### src/rtl/comparator_conditioner.sv
// Comparator front end: 2-FF synchronisers, per-channel persistence filters, glitch counter,
// sync ordering checker and (with COMP_COND_WATCHDOG_EN defined) a sync-loss watchdog.
module comparator_conditioner #(
  parameter int unsigned FILT_LEN   = 4,
  parameter int unsigned WD_TIMEOUT = 2000000,
  parameter int unsigned GCNT_W     = 16
) (
  input  logic              clk,
  input  logic              reset_n,
  input  logic              lsync_raw,
  input  logic              rsync_raw,
  input  logic              sig_raw,
  input  logic              glitch_clr,
  output logic              lsync,
  output logic              rsync,
  output logic              sig,
  output logic [GCNT_W-1:0] glitch_count,
  output logic              sync_lost,
  output logic              sync_seq_err,
  output logic [1:0]        seq_state
);

  // Channel index: 0 = left sync, 1 = right sync, 2 = groove signal.
  localparam logic [7:0]        FILT_LAST = 8'(FILT_LEN - 1);
  localparam logic [GCNT_W-1:0] GCNT_SAT  = '1;

  typedef enum logic [1:0] {
    ST_NONE   = 2'd0,
    ST_LAST_L = 2'd1,
    ST_LAST_R = 2'd2
  } seq_state_e;

  logic [2:0]        raw;
  logic [2:0]        sync1_q;
  logic [2:0]        sync2_q;
  logic [2:0]        filt_q, filt_d;
  logic [7:0]        cnt_q [3];
  logic [7:0]        cnt_d [3];
  logic [2:0]        glitch_ev;
  logic [1:0]        ev_sum;
  logic [GCNT_W+1:0] gsum;
  logic [GCNT_W-1:0] gcnt_q, gcnt_d;
  logic [1:0]        prev_q;
  logic              fall_l, fall_r;
  seq_state_e        state_q, state_d;
  logic              seq_err_q, seq_err_d;

  assign raw = {sig_raw, rsync_raw, lsync_raw};

  always_ff @(posedge clk or negedge reset_n) begin
    if (!reset_n) begin
      sync1_q <= '0;
      sync2_q <= '0;
      filt_q  <= '0;
      prev_q  <= '0;
      gcnt_q  <= '0;
      for (int i = 0; i < 3; i++) cnt_q[i] <= 8'd0;
    end else begin
      sync1_q <= raw;
      sync2_q <= sync1_q;
      filt_q  <= filt_d;
      prev_q  <= filt_q[1:0];
      gcnt_q  <= gcnt_d;
      for (int i = 0; i < 3; i++) cnt_q[i] <= cnt_d[i];
    end
  end

  // A level that disappears before the counter completes is a glitch.
  always_comb begin
    filt_d    = filt_q;
    glitch_ev = '0;
    for (int i = 0; i < 3; i++) begin
      cnt_d[i] = 8'd0;
      if (sync2_q[i] != filt_q[i]) begin
        if (cnt_q[i] == FILT_LAST) filt_d[i] = sync2_q[i];
        else                       cnt_d[i] = cnt_q[i] + 8'd1;
      end else begin
        glitch_ev[i] = (cnt_q[i] != 8'd0);
      end
    end
  end

  assign ev_sum = {1'b0, glitch_ev[0]} + {1'b0, glitch_ev[1]} + {1'b0, glitch_ev[2]};
  assign gsum   = {2'b00, gcnt_q} + (GCNT_W + 2)'(ev_sum);

  always_comb begin
    gcnt_d = gsum[GCNT_W-1:0];
    if (glitch_clr)                        gcnt_d = '0;
    else if (gsum > {2'b00, GCNT_SAT})     gcnt_d = GCNT_SAT;
  end

  assign fall_l = prev_q[0] & ~filt_q[0];
  assign fall_r = prev_q[1] & ~filt_q[1];

  always_ff @(posedge clk or negedge reset_n) begin
    if (!reset_n) begin
      state_q   <= ST_NONE;
      seq_err_q <= 1'b0;
    end else begin
      state_q   <= state_d;
      seq_err_q <= seq_err_d;
    end
  end

  // Simultaneous falls leave the state alone; the fault pulse still fires.
  always_comb begin
    state_d = state_q;
    if (fall_l && !fall_r)      state_d = ST_LAST_L;
    else if (fall_r && !fall_l) state_d = ST_LAST_R;
  end

  always_comb begin
    seq_err_d = (fall_l && fall_r)
             || (fall_l && state_q == ST_LAST_L)
             || (fall_r && state_q == ST_LAST_R);
  end

`ifdef COMP_COND_WATCHDOG_EN
  localparam logic [31:0] WD_LIMIT = 32'(WD_TIMEOUT);

  logic [31:0] wd_q, wd_d;
  logic        lost_q, lost_d;

  // A falling edge in the timeout cycle wins over setting the flag.
  always_comb begin
    wd_d   = (wd_q == WD_LIMIT) ? wd_q : wd_q + 32'd1;
    lost_d = lost_q;
    if (fall_l || fall_r) begin
      wd_d   = 32'd0;
      lost_d = 1'b0;
    end else if (wd_d == WD_LIMIT) begin
      lost_d = 1'b1;
    end
  end

  always_ff @(posedge clk or negedge reset_n) begin
    if (!reset_n) begin
      wd_q   <= 32'd0;
      lost_q <= 1'b0;
    end else begin
      wd_q   <= wd_d;
      lost_q <= lost_d;
    end
  end

  assign sync_lost = lost_q;
`else
  logic unused_wd;
  assign unused_wd = ^32'(WD_TIMEOUT);
  assign sync_lost = 1'b0;
`endif

  assign lsync        = filt_q[0];
  assign rsync        = filt_q[1];
  assign sig          = filt_q[2];
  assign glitch_count = gcnt_q;
  assign sync_seq_err = seq_err_q;
  assign seq_state    = state_q;

endmodule

### config.mk
export PLATFORM = asap7
export DESIGN_NAME = comparator_conditioner
export DESIGN_NICKNAME = d
export VERILOG_FILES = /design/src/rtl/comparator_conditioner.sv
export SDC_FILE = /design/constraint.sdc
export NUM_CORES = 1
export LEC_CHECK = 0
export ABC_AREA = 1
export ABC_CLOCK_PERIOD_IN_PS = 1725
export BUFFER_PORTS_ARGS = -buffer_cell BUFx2_ASAP7_75t_R
export CAP_MARGIN = 30
export CORE_AREA = 1.2 1.2 9.5 9.7
export CORNER = WC
export CTS_CLUSTER_SIZE = 20
export DETAILED_ROUTE_END_ITERATION = 6
export DIE_AREA = 0 0 10.7 10.9
export GPL_TIMING_DRIVEN = 0
export PLACE_DENSITY = 0.95
export SYNTH_ARGS = -nofsm -noshare
export SYNTH_HDL_FRONTEND = slang
export SYNTH_SLANG_ARGS = --single-unit
export TNS_END_PERCENT = 50
### constraint.sdc
# times in ps, capacitances in fF
create_clock -name clk -period 1725 [get_ports clk]
set_input_delay 345 -clock clk [delete_from_list [all_inputs] [get_ports clk]]
set_output_delay 345 -clock clk [all_outputs]
set_load 5 [all_outputs]
; Word-level counts from Yosys, hierarchy flattened
; Cells that the tools add are included.
; Widths: inputs -> output; s select.
[word_totals]
reg_bits = 54
in_bits = 6
out_inout_bits = 23
word_cells = 60
[classes]
addsub = 6
magnitude_cmp = 1
n_eq_ne = 8
n_mux = 13
bitwise_logic = 4
n_reduce_logical = 16
[ops]
columns = cell, n
row1 = $mux 8, 6
row2 = $mux 16, 2
row3 = $add 8x1->8 const B, 3
row4 = $eq 8x2->1 const B, 3
row5 = $reduce_bool 8->1, 3
row6 = $add 16x2->17, 1
row7 = $gt 17x16->1 const B, 1
row8 = $reduce_and 2->1, 3
row9 = $logic_and 1x1->1, 5
row10 = $mux 2, 2
row11 = $mux 1, 3
row12 = $ne 1x1->1, 3
row13 = $add 1x1->2, 1
row14 = $add 2x1->2, 1
row15 = $and 1x1->1, 2
row16 = $eq 2x1->1 const B, 1
row17 = $eq 2x2->1 const B, 1
row18 = $logic_not 1->1, 2
row19 = $logic_or 1x1->1, 2
row20 = $not 1->1, 2
row21 = $reduce_bool 2->1, 1

; Depth between registers and ports, before layout
; Gate-level depths: netlist of the first run.
[logic_depth]
depth_word = 8
ltp_mapped = 13
depth_no_buf = 12

; Least setup slack after synthesis of the first run
; No wires, ideal clock.
[synth_path]
kind = register to register
start = register filt_q[0]
end = register gcnt_q[13], in the netlist glitch_count[13]
setup_ps = 39.1
t_arrival_ps = 616.2
required_ps = 1685.9
slack_ps = 1069.6
path_stages_with_launch = 13
n_path_buf = 1
synth_period_minus_slack_ps = 655.4
cell_sequence = DFFASRHQNx1 > XOR2x2 > INVx1 > OAI21x1 > FAx1 > NAND2x1 > FAx1 > BUFx12f > NAND3x1 > INVx1 > NAND2x1 > XOR2x2 > AOI21x1
[synth_between]
elab_chain_cells = 8
[synth_lines]
columns = item, line_no
row1 = from (decl), 36  ; logic [2:0] filt_q, filt_d;
row2 = from (signal assigned), 61  ; filt_q <= filt_d;
row3 = $ne 1x1->1 (*), 74  ; if (sync2_q[i] != filt_q[i]) begin
row4 = $mux 1 (*), 74
row5 = $add 1x1->2 (*), 83  ; assign ev_sum = {1'b0, glitch_ev[0]} + {1'b0, glitch_ev[1]} + {1'b0, glitch_ev[2]};
row6 = $add 2x1->2 (*), 83
row7 = $add 16x2->17 (*), 84  ; assign gsum = {2'b00, gcnt_q} + (GCNT_W + 2)'(ev_sum);
row8 = $gt 17x16->1, 89  ; else if (gsum > {2'b00, GCNT_SAT}) gcnt_d = GCNT_SAT;
row9 = $mux 16 (*), 89
row10 = $mux 16 (*), 88  ; if (glitch_clr) gcnt_d = '0;
row11 = named net gcnt_d[13], 42  ; logic [GCNT_W-1:0] gcnt_q, gcnt_d;
row12 = to (signal assigned), 63  ; gcnt_q <= gcnt_d;
row13 = to (decl), 42
; The timed path passes the listed nets; every way through them passes the cells marked *.
; A chain may end at the register's enable or synchronous reset.

; Worst setup path in the final report of the first run
; Same ends and word-level chain as after synthesis.

==> impl_results.md, run 1 <==
* Status: completed
* Final std cells w/o fill at ~430
* Core ar. at roughly 66 sq um
* Row count at 30
* Resize count post-CTS at 0
* Rel. slew slack at 0.607
* Height of the die at about 11 um
* Iteration-0 DRC Markers at 33
* Yosys reg bits at 54
* Cells after synthesis at 285
* Final Setup Violations at 0
* Min-delay src: sync1_q[2]
* Post-synthesis simple-gate area fraction at 0.239
* Total CTS buffers at 5
* Post-synthesis xor/xnor area fraction at 0.0605
* Worst r2r src: filt_q[0]
* RePlAce Congestion at about 0.56
* Combinational power share at 0.460
* Switch share at 0.411
* Global-route wire length before repair at 1080 um
* Crit start category: register
* WL final at around 640 um
* Post-DRT Antenna Nets at 0
* Per-cell routed wire length at around 1.5 um
* Final Cell Area at approximately 50 sq um
* R2R depth at 12
* Die footprint at about 120 sq um
* Post-Place Worst Slack at roughly 1000 ps
* Layout area overhead at 16.6%
* Mapped Avg Cell Area at approximately 0.15 sq um
* Max Slew Vio Count at 0
* Largest net degree at the start of global routing at 30
* Critical Path AT at roughly 790 ps
* Post-CTS Repair Setup Buffers at 0
* Io pins at 29
* Final Critical Period at about 730 ps
* Synthesized-area fraction occupied by adder cells at 0.00962
* Proportion of layout cells with a drive suffix above 1 at 0.220
* Int Pwr at 0.0489 mW
* # placed instances at 425
* RSZ-0062 raised after global routing: false
* Min-Delay Path Class: register to register
* Ys Warns at 1
* Most frequent cells in the layout: INVx1 (61), DFFASRHQNx1 (54), TIEHIx1 (54), BUFx2 (34), NAND2x1 (29)
* IO buf count at 26
* Reg-to-reg slack, setup at 993 ps
* Congestion Overflow GR at 0
* FMAX at between 1000 and 1500 MHz
* # H-tree levels at 2
* Hold Fails Final Rpt at 0
* Vias at about 2,600
* Clock Path Buffers at 2
* Clock Latency Late Sink at 88 ps
* DRC violations left at 0
* Commonest non-fill, non-tap cell in the layout: INVx1
* Worst Tran Pin Value at between 100 and 150 ps
* Clock transition at path regs at approximately 74 ps
* Power per cell area at roughly 1700 nW/um^2
* Origin of the worst setup path: filt_q[0]
* Switching pwr at roughly 0.034 mW
* Compound-Gate Fraction of Synth Area at 0.125
* Crit Reg-Reg Endpoint: glitch_count[13]
* CP Capture Point: glitch_count[13]
* WP data required at 1782 ps
* Worst IR Drop VDD at between 0.0006 and 0.0007 V
* Placed inst area at between 40 and 50 sq um
* Total GRT Usage at 0.0711
* Vias in the first global route at roughly 2,500
* Seq/Total Area, Yosys at 0.482
* Fin crit share at 0.424
* P_leak at 478 nW
* Clock power frac at 0.167
* CP Capture Type: register
* Routed wl M4 at around 40 um
* Starting Density at 0.638
* M3 wire len at between 300 and 400 um
* Synthesized area at between 40 and 50 sq um
* Via density at roughly 5.9
* Final nets at 380
* Post-synth cell types at 26
* CP Max Fanout at 7
* Clk sinks at 54
* Main combinational cell family by area after synthesis: simple AND/OR/NAND/NOR gates
* Fin worst setup slack at 993 ps
* Setup CP Type: register to register
* Wl on M2 at 224 um
* CTS tree: done
* Hpwl dp at 499 um
* Hold Slack at 58.4 ps
* Chip width at ~11 um
* Hold buffer count at cts at 0
* Sequential share of power at 0.373
* Fin Setup TNS at 0 ps
* Clk_skew at about 11 ps
* Max_cap viols at 0
* Ant diodes at 0
* 1st-pass router iterations at 3
* CTS Root Cell: BUFx2
[layer usage]
| layer | vias to the layer above | GRT usage | share of wire |
|---|---|---|---|
| M7 | - | 0 | 0 |
| M4 | 23 | 0.0180 | 0.063 |
| M5 | 0 | 0.0287 | 0.036 |
| M1 | 984 | - | - |
| M2 | 1441 | 0.149 | 0.35 |
| M3 | 114 | 0.150 | 0.55 |
| M6 | 0 | 0 | 0 |
[cell usage after synthesis]
library cell / number / area [sq um]
INVx1: 61 / 2.67
DFFASRHQNx1: 54 / 20.5
NAND2x1: 29 / 2.54
AOI21x1: 21 / 2.45
NOR2x1: 20 / 1.75
AND3x1: 15 / 1.31
XOR2x2: 15 / 2.41
AND2x2: 10 / 0.875
OAI21x1: 10 / 1.17
NAND3x1: 8 / 1.28
OA21x2: 8 / 0.816
AO21x1: 6 / 0.525
NOR3x1: 5 / 0.802
NOR2x2: 4 / 0.583
BUFx2: 3 / 0.219
AND4x1: 2 / 0.204
AOI211x1: 2 / 0.350
BUFx12f: 2 / 0.525
FAx1: 2 / 0.408
NAND3x2: 2 / 0.583
AND4x2: 1 / 0.117
INVx2: 1 / 0.0583
OR3x1: 1 / 0.0875
TIEHIx1: 1 / 0.0437
TIELOx1: 1 / 0.0437
XNOR2x2: 1 / 0.160
[worst max-delay path: stages, from the launching register on]
cell and delay (ps):
DFFASRHQNx1 129, XOR2x2 69, INVx1 38, OAI21x1 31, FAx1 106, NAND2x1 50
FAx1 52, BUFx12f 44, NAND3x1 59, INVx1 31, NAND2x1 27, XOR2x2 45
AOI21x1 18
[state kept, by name, indices dropped and copies added (netlist names)]
register / cells
glitch_count: 16
sync2_q: 3
cnt_q: 24
sync_seq_err: 1
prev_q: 2
seq_state: 2
filt_q: 3
sync1_q: 3
[cells by family (layout without fill, tap and decap cells)]
group,Yosys count,count (layout)
xor gates and xnor gates,16,16
other,2,55
buffers and inverters,67,102
AOI/OAI and AO/OA,47,47
adders and majority gates,2,2
DFF,54,54
and+or+nand+nor,97,97
[per-stage QoR]
| stage | power (mW) | utilization |
|---|---|---|
| final | 0.0839 | 0.744 |
| after global placement | 0.0697 | 0.728 |
| after global routing | 0.0872 | 0.744 |
| after detailed placement | 0.0707 | 0.733 |
| after floorplan | 0.0645 | - |
| after CTS | 0.0842 | 0.744 |
[final cells by class]
type,count,area [sq um]
clock buffers,7,0.642
tie cells,55,2.41
fillers,308,17.0
flip-flops and latches,54,20.5
repair buffers,27,2.23
plain buffers,5,0.744
well taps,60,1.75
multi-input cells,162,18.4
inverters,62,2.73
clock inverters,1,0.102
[power by group through the flow]
stage | logic, mW | registers [mW] | clock network, mW
after floorplan | 0.0330 | 0.0315 | 0
after global placement | 0.0379 | 0.0318 | 0
after detailed placement | 0.0387 | 0.0320 | 0
after CTS | 0.0388 | 0.0313 | 0.0141
after global routing | 0.0405 | 0.0317 | 0.0150
final | 0.0386 | 0.0313 | 0.0140
[how the worst min path moves through the flow]
stage                       to  slack, ps  cells after the start
detailed placement  sync2_q[1]         70                      1
global placement    sync2_q[1]         68                      1
global route        sync2_q[2]         60                      1
CTS                 sync2_q[2]         58                      1
floorplan           sync2_q[0]         67                      1
finish              sync2_q[2]         58                      1
No activity file was read; power rests on OpenSTA's default activity.
==> run 2: changes to the inputs <==
- ABC_CLOCK_PERIOD_IN_PS: 1725 -> 650
- CORE_AREA: 1.2 1.2 9.5 9.7 -> 1.2 1.2 10.2 10.4
- DIE_AREA: 0 0 10.7 10.9 -> 0 0 11.4 11.6
- PLACE_DENSITY: 0.95 -> 0.87
- clock period: 1725 -> 650 ps (I/O delays scaled with it)
==> run 2 against run 1 <==
Worst setup slack got worse by 960 ps. Register-to-register slack got worse by 960 ps. Non-clock buffer count increased by 14. Largest cell class unchanged. Maximum frequency increased by 18%. Largest power group unchanged. Final area increased by 2.9%. Critical path depth increased by 1.
==> impl_results.md, run 2 (synthesis gave the netlist of run 1 again) <==
* # placed instances at 431
* Hold Crit Depth at 1
* Proportion of layout cells with a drive suffix above 1 at 0.256
* Design Power at 0.231 mW
* Congestion Overflow GR at 0
* Core ar. at 79.4 sq um
* Setup CP Type: register to register
* DRC violations left at 0
* Commonest non-fill, non-tap cell in the layout: INVx1
* Fin Setup TNS at 0 ps
* Int Pwr at 0.136 mW
* Fin crit share at 0.956
* Clock Path Buffers at 2
* Final std cells w/o fill at about 450
* Hpwl dp at 497 um
* Switch share at 0.408
* Max_cap viols at 0
* Rel. slew slack at 0.561
* P_leak at 500 nW
* Global-route wire length before repair at around 1100 um
* 1st-pass router iterations at 3
* RePlAce Congestion at ~0.54
* Clk sinks at 54
* Clock power frac at 0.160
* R2R depth at 13
* Total CTS buffers at 5
* Final Setup Violations at 0
* Largest register by flop count: cnt_q
* Die footprint at ~130 sq um
* Max Slew Vio Count at 0
* Post-Place Worst Slack at -42.0 ps
* Hold Path Sink: sync1_q[0]
* Critical Path AT at 680 ps
* Post-DRT Antenna Nets at 0
* Chip width at 11.4 um
* Combinational power share at 0.483
* FMAX at around 1600 MHz
* Vias in the first global route at ~2,600
* CTS Root Cell: BUFx2
* Per-cell routed wire length at around 1.4 um
* Io pins at 29
* CTS tree: done
* # H-tree levels at 2
* Clock Latency Late Sink at a little under 90 ps
* Hold Fails Final Rpt at 0
* Height of the die at around 12 um
* Switching pwr at 0.0941 mW
* M3 wire len at 347 um
* Largest register FFs at 24
* Status: completed
* Worst r2r src: cnt_q[23]
* Final Critical Period at a little over 600 ps
* Fillcell total at 400
* WL final at 654 um
* Starting Density at 0.535
* Largest net degree at the start of global routing at 30
* Crit start category: register
* CP Max Fanout at 10
* Reg-to-reg slack, setup at between 20 and 30 ps
* WP data required at roughly 710 ps
* Clk_skew at between 10 and 15 ps
* Hold Slack at 26.1 ps
* Ant diodes at 0
* Min-Delay Path Class: input pin to register
* Via density at 5.79
* Row count at 33
* Hold buffer count at cts at 0
* Total GRT Usage at 0.0631
* IO buf count at 26
* Worst Tran Pin Value at 140 ps
* Wl on M2 at around 230 um
* Fin worst setup slack at about 29 ps
* Crit Reg-Reg Endpoint: glitch_count[7]
* Min-delay src: lsync_raw
* Iteration-0 DRC Markers at 42
* Worst IR Drop VDD at 0.00228 V
* Layout area overhead at 19.9%
* Routed wl M4 at 57 um
* Final nets at roughly 390
* Most frequent cells in the layout: INVx1 (59), DFFASRHQNx1 (54), TIEHIx1 (54), BUFx2 (46), NAND2x1 (29)
* CP Capture Type: register
* Vias at 2,623
* Clock transition at path regs at between 70 and 80 ps
* Sequential share of power at 0.356
* Power per cell area at between 4000 and 5000 nW/um^2
run 2: cell count changes in the layout (fill, tap and decap cells not counted):
cell / before / now
BUFx12: 0 / 1
BUFx12f: 2 / 1
BUFx2: 34 / 46
BUFx3: 1 / 2
BUFx6f: 0 / 1
INVx1: 61 / 59
INVx2: 1 / 3
NAND3x1: 8 / 7
NAND3x2: 2 / 3
run 2: worst max-delay path by stage:
stage               startpoint                to  slack, ps  cells after the start
floorplan            filt_q[0]  glitch_count[14]          7                     12
global placement     filt_q[0]  glitch_count[14]        -34                     12
detailed placement   filt_q[0]  glitch_count[14]        -42                     12
CTS                 sync2_q[2]  glitch_count[14]          6                     14
global route         filt_q[2]  glitch_count[13]       -0.4                     13
finish               cnt_q[23]   glitch_count[7]         29                     13
run 2: area by class of cell:
type / count / area, sq um / share of cell area
Tie cell: 55 / 2.41 / 0.0473
Inverter: 62 / 2.76 / 0.0541
Clock inverter: 1 / 0.102 / 0.00201
Buffer: 5 / 0.714 / 0.0140
Multi-Input combinational cell: 162 / 18.5 / 0.364
Clock buffer: 7 / 0.642 / 0.0126
Sequential cell: 54 / 20.5 / 0.402
Timing Repair Buffer: 41 / 3.34 / 0.0656
Tap cell: 66 / 1.92 / 0.0378
run 2: repair_timing:
| action | CTS | global route |
|---|---|---|
| gates resized for setup | 1 | 2 |
| pin swaps | 4 | 4 |
| endpoints found under the setup margin | 15 | 15 |
| setup buffers | 7 | 7 |
run 2: critical path, stage by stage, from the launching register on:
cell	delay [ps]
DFFASRHQNx1	116
AND4x1	54
NAND2x1	28
OAI21x1	32
FAx1	62
BUFx3	41
NAND2x1	18
FAx1	45
BUFx12	56
NAND3x2	23
NOR2x2	32
NAND3x2	27
BUFx12f	36
AOI21x1	18
run 2: power groups by stage:
stage / registers (mW) / logic [mW] / clock network, mW
final: 0.0821 / 0.111 / 0.0370
after global routing: 0.0832 / 0.117 / 0.0398
after CTS: 0.0823 / 0.109 / 0.0373
after detailed placement: 0.0845 / 0.102 / 0
after global placement: 0.0842 / 0.100 / 0
after floorplan: 0.0833 / 0.0874 / 0
run 2: per-stage QoR:
stage	area, sq um	util
floorplan	44.9	-
finish	50.9	0.641
global placement	48.7	0.614
detailed placement	49.0	0.618
global route	50.9	0.641
CTS	50.4	0.635
run 2: per-layer routing:
| metal | part of all wire | vias up | GRT usage |
|---|---|---|---|
| M1 | - | 1011 | - |
| M2 | 0.35 | 1477 | 0.131 |
| M3 | 0.53 | 114 | 0.134 |
| M4 | 0.087 | 21 | 0.0218 |
| M5 | 0.032 | 0 | 0.0210 |
| M6 | 0 | 0 | 0 |
| M7 | 0 | - | 0 |
==> run 3: changes to the inputs <==
- CORE_AREA: 1.2 1.2 10.2 10.4 -> 1.2 1.2 14.4 14.6
- DIE_AREA: 0 0 11.4 11.6 -> 0 0 15.6 15.8
- PLACE_DENSITY: 0.87 -> 0.53
- SKIP_LAST_GASP: unset -> 1
- TNS_END_PERCENT: 50 -> 100
==> run 3 against run 2 <==
Combinational power rose by 12%. Critical path depth decreased by 1. Hold slack better by 9.8 ps. Total power increased by 6.1%. Non-clock buffer count grew 11. Sequential power hardly changed. Routed wire length increased by 7.3%. Critical path type unchanged. Critical endpoint is now glitch_count[13]. Largest cell class unchanged. Largest power group unchanged.
==> impl_results.md, run 3 (synthesis gave the netlist of run 1 again) <==
* Total GRT Usage at 0.0366
* Global-route wire length before repair at about 1200 um
* Worst r2r src: filt_q[2]
* Ant diodes at 0
* Vias at approximately 2,600
* Iteration-0 DRC Markers at 55
* Final Setup Violations at 0
* Height of the die at around 16 um
* DRC violations left at 0
* Min-Delay Path Class: input pin to register
* Clock power frac at 0.155
* Clk sinks at 54
* Hpwl dp at ~530 um
* Min-delay src: lsync_raw
* Starting Density at 0.244
* Largest register FFs at 24
* Commonest non-fill, non-tap cell in the layout: INVx1
* Clock transition at path regs at roughly 45 ps
* 1st-pass router iterations at 3
* Switching pwr at 0.0986 mW
* Congestion Overflow GR at 0
* Most frequent cells in the layout: INVx1 (59), DFFASRHQNx1 (54), TIEHIx1 (54), BUFx2 (52), NAND2x1 (28)
* Status: completed
* Sequential share of power at 0.336
* Delay-heaviest family, CP: simple AND/OR/NAND/NOR gates
* CTS tree: done
* Row count at 49
* Worst Tran Pin Value at roughly 130 ps
* IO buf count at 26
* WP data required at between 700 and 800 ps
* Largest register by flop count: cnt_q
* Final nets at about 400
* P_leak at 516 nW
* Worst IR Drop VDD at roughly 0.0012 V
* Clk_skew at ~9 ps
* Post-DRT Antenna Nets at 0
* Per-cell routed wire length at 1.42 um
* Layout area overhead at 24.0%
* Final Cell Area at approximately 53 sq um
* Clock Latency Late Sink at ~89 ps
* Routed wl M4 at roughly 35 um
* Max Slew Vio Count at 0
* Hold Crit Depth at 1
* Combinational power share at 0.509
* Design Power at around 0.24 mW
* Int Pwr at 0.145 mW
* Crit start category: register
* RSZ-0062 raised after global routing: false
* R2R depth at 12
* Fin crit share at 0.964
* Clock Path Buffers at 2
* # placed instances at between 400 and 500
* WL final at roughly 700 um
* Buf/Inv on CP at 3
* Largest stage delay on the critical path at about 100 ps
* Total CTS buffers at 5
* Crit path cell chain: XOR2x2 > INVx2 > OAI21x1 > FAx1 > NAND2x1 > FAx1 > BUFx12 > NAND3x2 > NOR2x2 > NAND3x2 > BUFx3 > AOI21x1
* Critical path depth in cells at 12
* Hold Fails Final Rpt at 0
* CP Capture Type: register
* Max_cap viols at 0
* Chip width at between 15 and 20 um
* Largest net degree at the start of global routing at 30
* Rel. slew slack at 0.586
* Final Critical Period at between 600 and 700 ps
* Core ar. at approximately 170 sq um
* Post-Place Worst Slack at -49.4 ps
* CP max-delay cell: DFFASRHQNx1
* Crit Reg-Reg Endpoint: glitch_count[13]
* Fin worst setup slack at 23.2 ps
* CP Max Fanout at 5
* Critical Path AT at 711 ps
* Proportion of layout cells with a drive suffix above 1 at 0.279
* Via density at 5.28
* RePlAce Congestion at roughly 0.51
* M3 wire len at ~330 um
* Die footprint at approximately 250 sq um
* # H-tree levels at 2
* Placed inst area at 50.0 sq um
* Switch share at 0.403
* CTS Root Cell: BUFx4
* Power per cell area at approximately 4600 nW/um^2
* Hold Path Sink: sync1_q[0]
* FMAX at around 1600 MHz
* Io pins at 29
* Final std cells w/o fill at roughly 500
* Vias in the first global route at roughly 2,400
* Reg-to-reg slack, setup at 23 ps
* Wl on M2 at ~320 um
* Setup CP Type: register to register
==> run 3: what timing repair did <==
action                     in CTS  in global routing
hold buffers                    0                  0
resized for setup               2                  2
cloned                          0                  0
setup buffers                  15                 11
pin swaps                       5                 12
setup endpoints to repair      15                 15
==> run 3: routing by layer <==
layer | global-route usage | up-vias | share of wire
M1 | - | 1033 | -
M2 | 0.0863 | 1484 | 0.45
M3 | 0.0711 | 84 | 0.48
M4 | 0.0125 | 18 | 0.050
M5 | 0.00903 | 0 | 0.021
M6 | 0 | 0 | 0
M7 | 0 | - | 0
==> run 3: area by class of cell <==
type                       instances  area, sq um
buffer                             5        0.714
clock buffer                       6        0.583
clock inverter                     2        0.160
fill                             822          121
inverter                          62         2.76
multi-input combinational        162         18.6
sequential                        54         20.5
tap                               98         2.86
tie                               55         2.41
timing repair buffer              52         4.08
==> run 3: worst max-delay path by stage <==
stage / startpoint / endpoint / slack (ps)
6_report: filt_q[2] / glitch_count[13] / 23
2_1_floorplan: filt_q[0] / glitch_count[14] / 7
5_1_grt: filt_q[2] / glitch_count[13] / 0.3
3_5_place_dp: filt_q[0] / glitch_count[14] / -49
3_3_place_gp: filt_q[0] / glitch_count[14] / -47
4_1_cts: cnt_q[21] / glitch_count[0] / 2
==> run 3: stage by stage <==
step                      setup TNS (ps)   util  hold slack (ps)
after global placement              -527  0.286             67.7
after CTS                              0  0.299             33.7
after floorplan                        0      -             67.2
final                                  0  0.303             35.9
after global routing                   0  0.303             30.6
after detailed placement            -583  0.288             67.9
==> run 3: power groups by stage <==
stage	Sequential [mW]	Combinational (mW)	Clock (mW)
2_1_floorplan	0.0833	0.0874	0
5_1_grt	0.0832	0.131	0.0414
3_5_place_dp	0.0847	0.103	0
6_report	0.0822	0.124	0.0379
4_1_cts	0.0825	0.125	0.0390
3_3_place_gp	0.0845	0.102	0
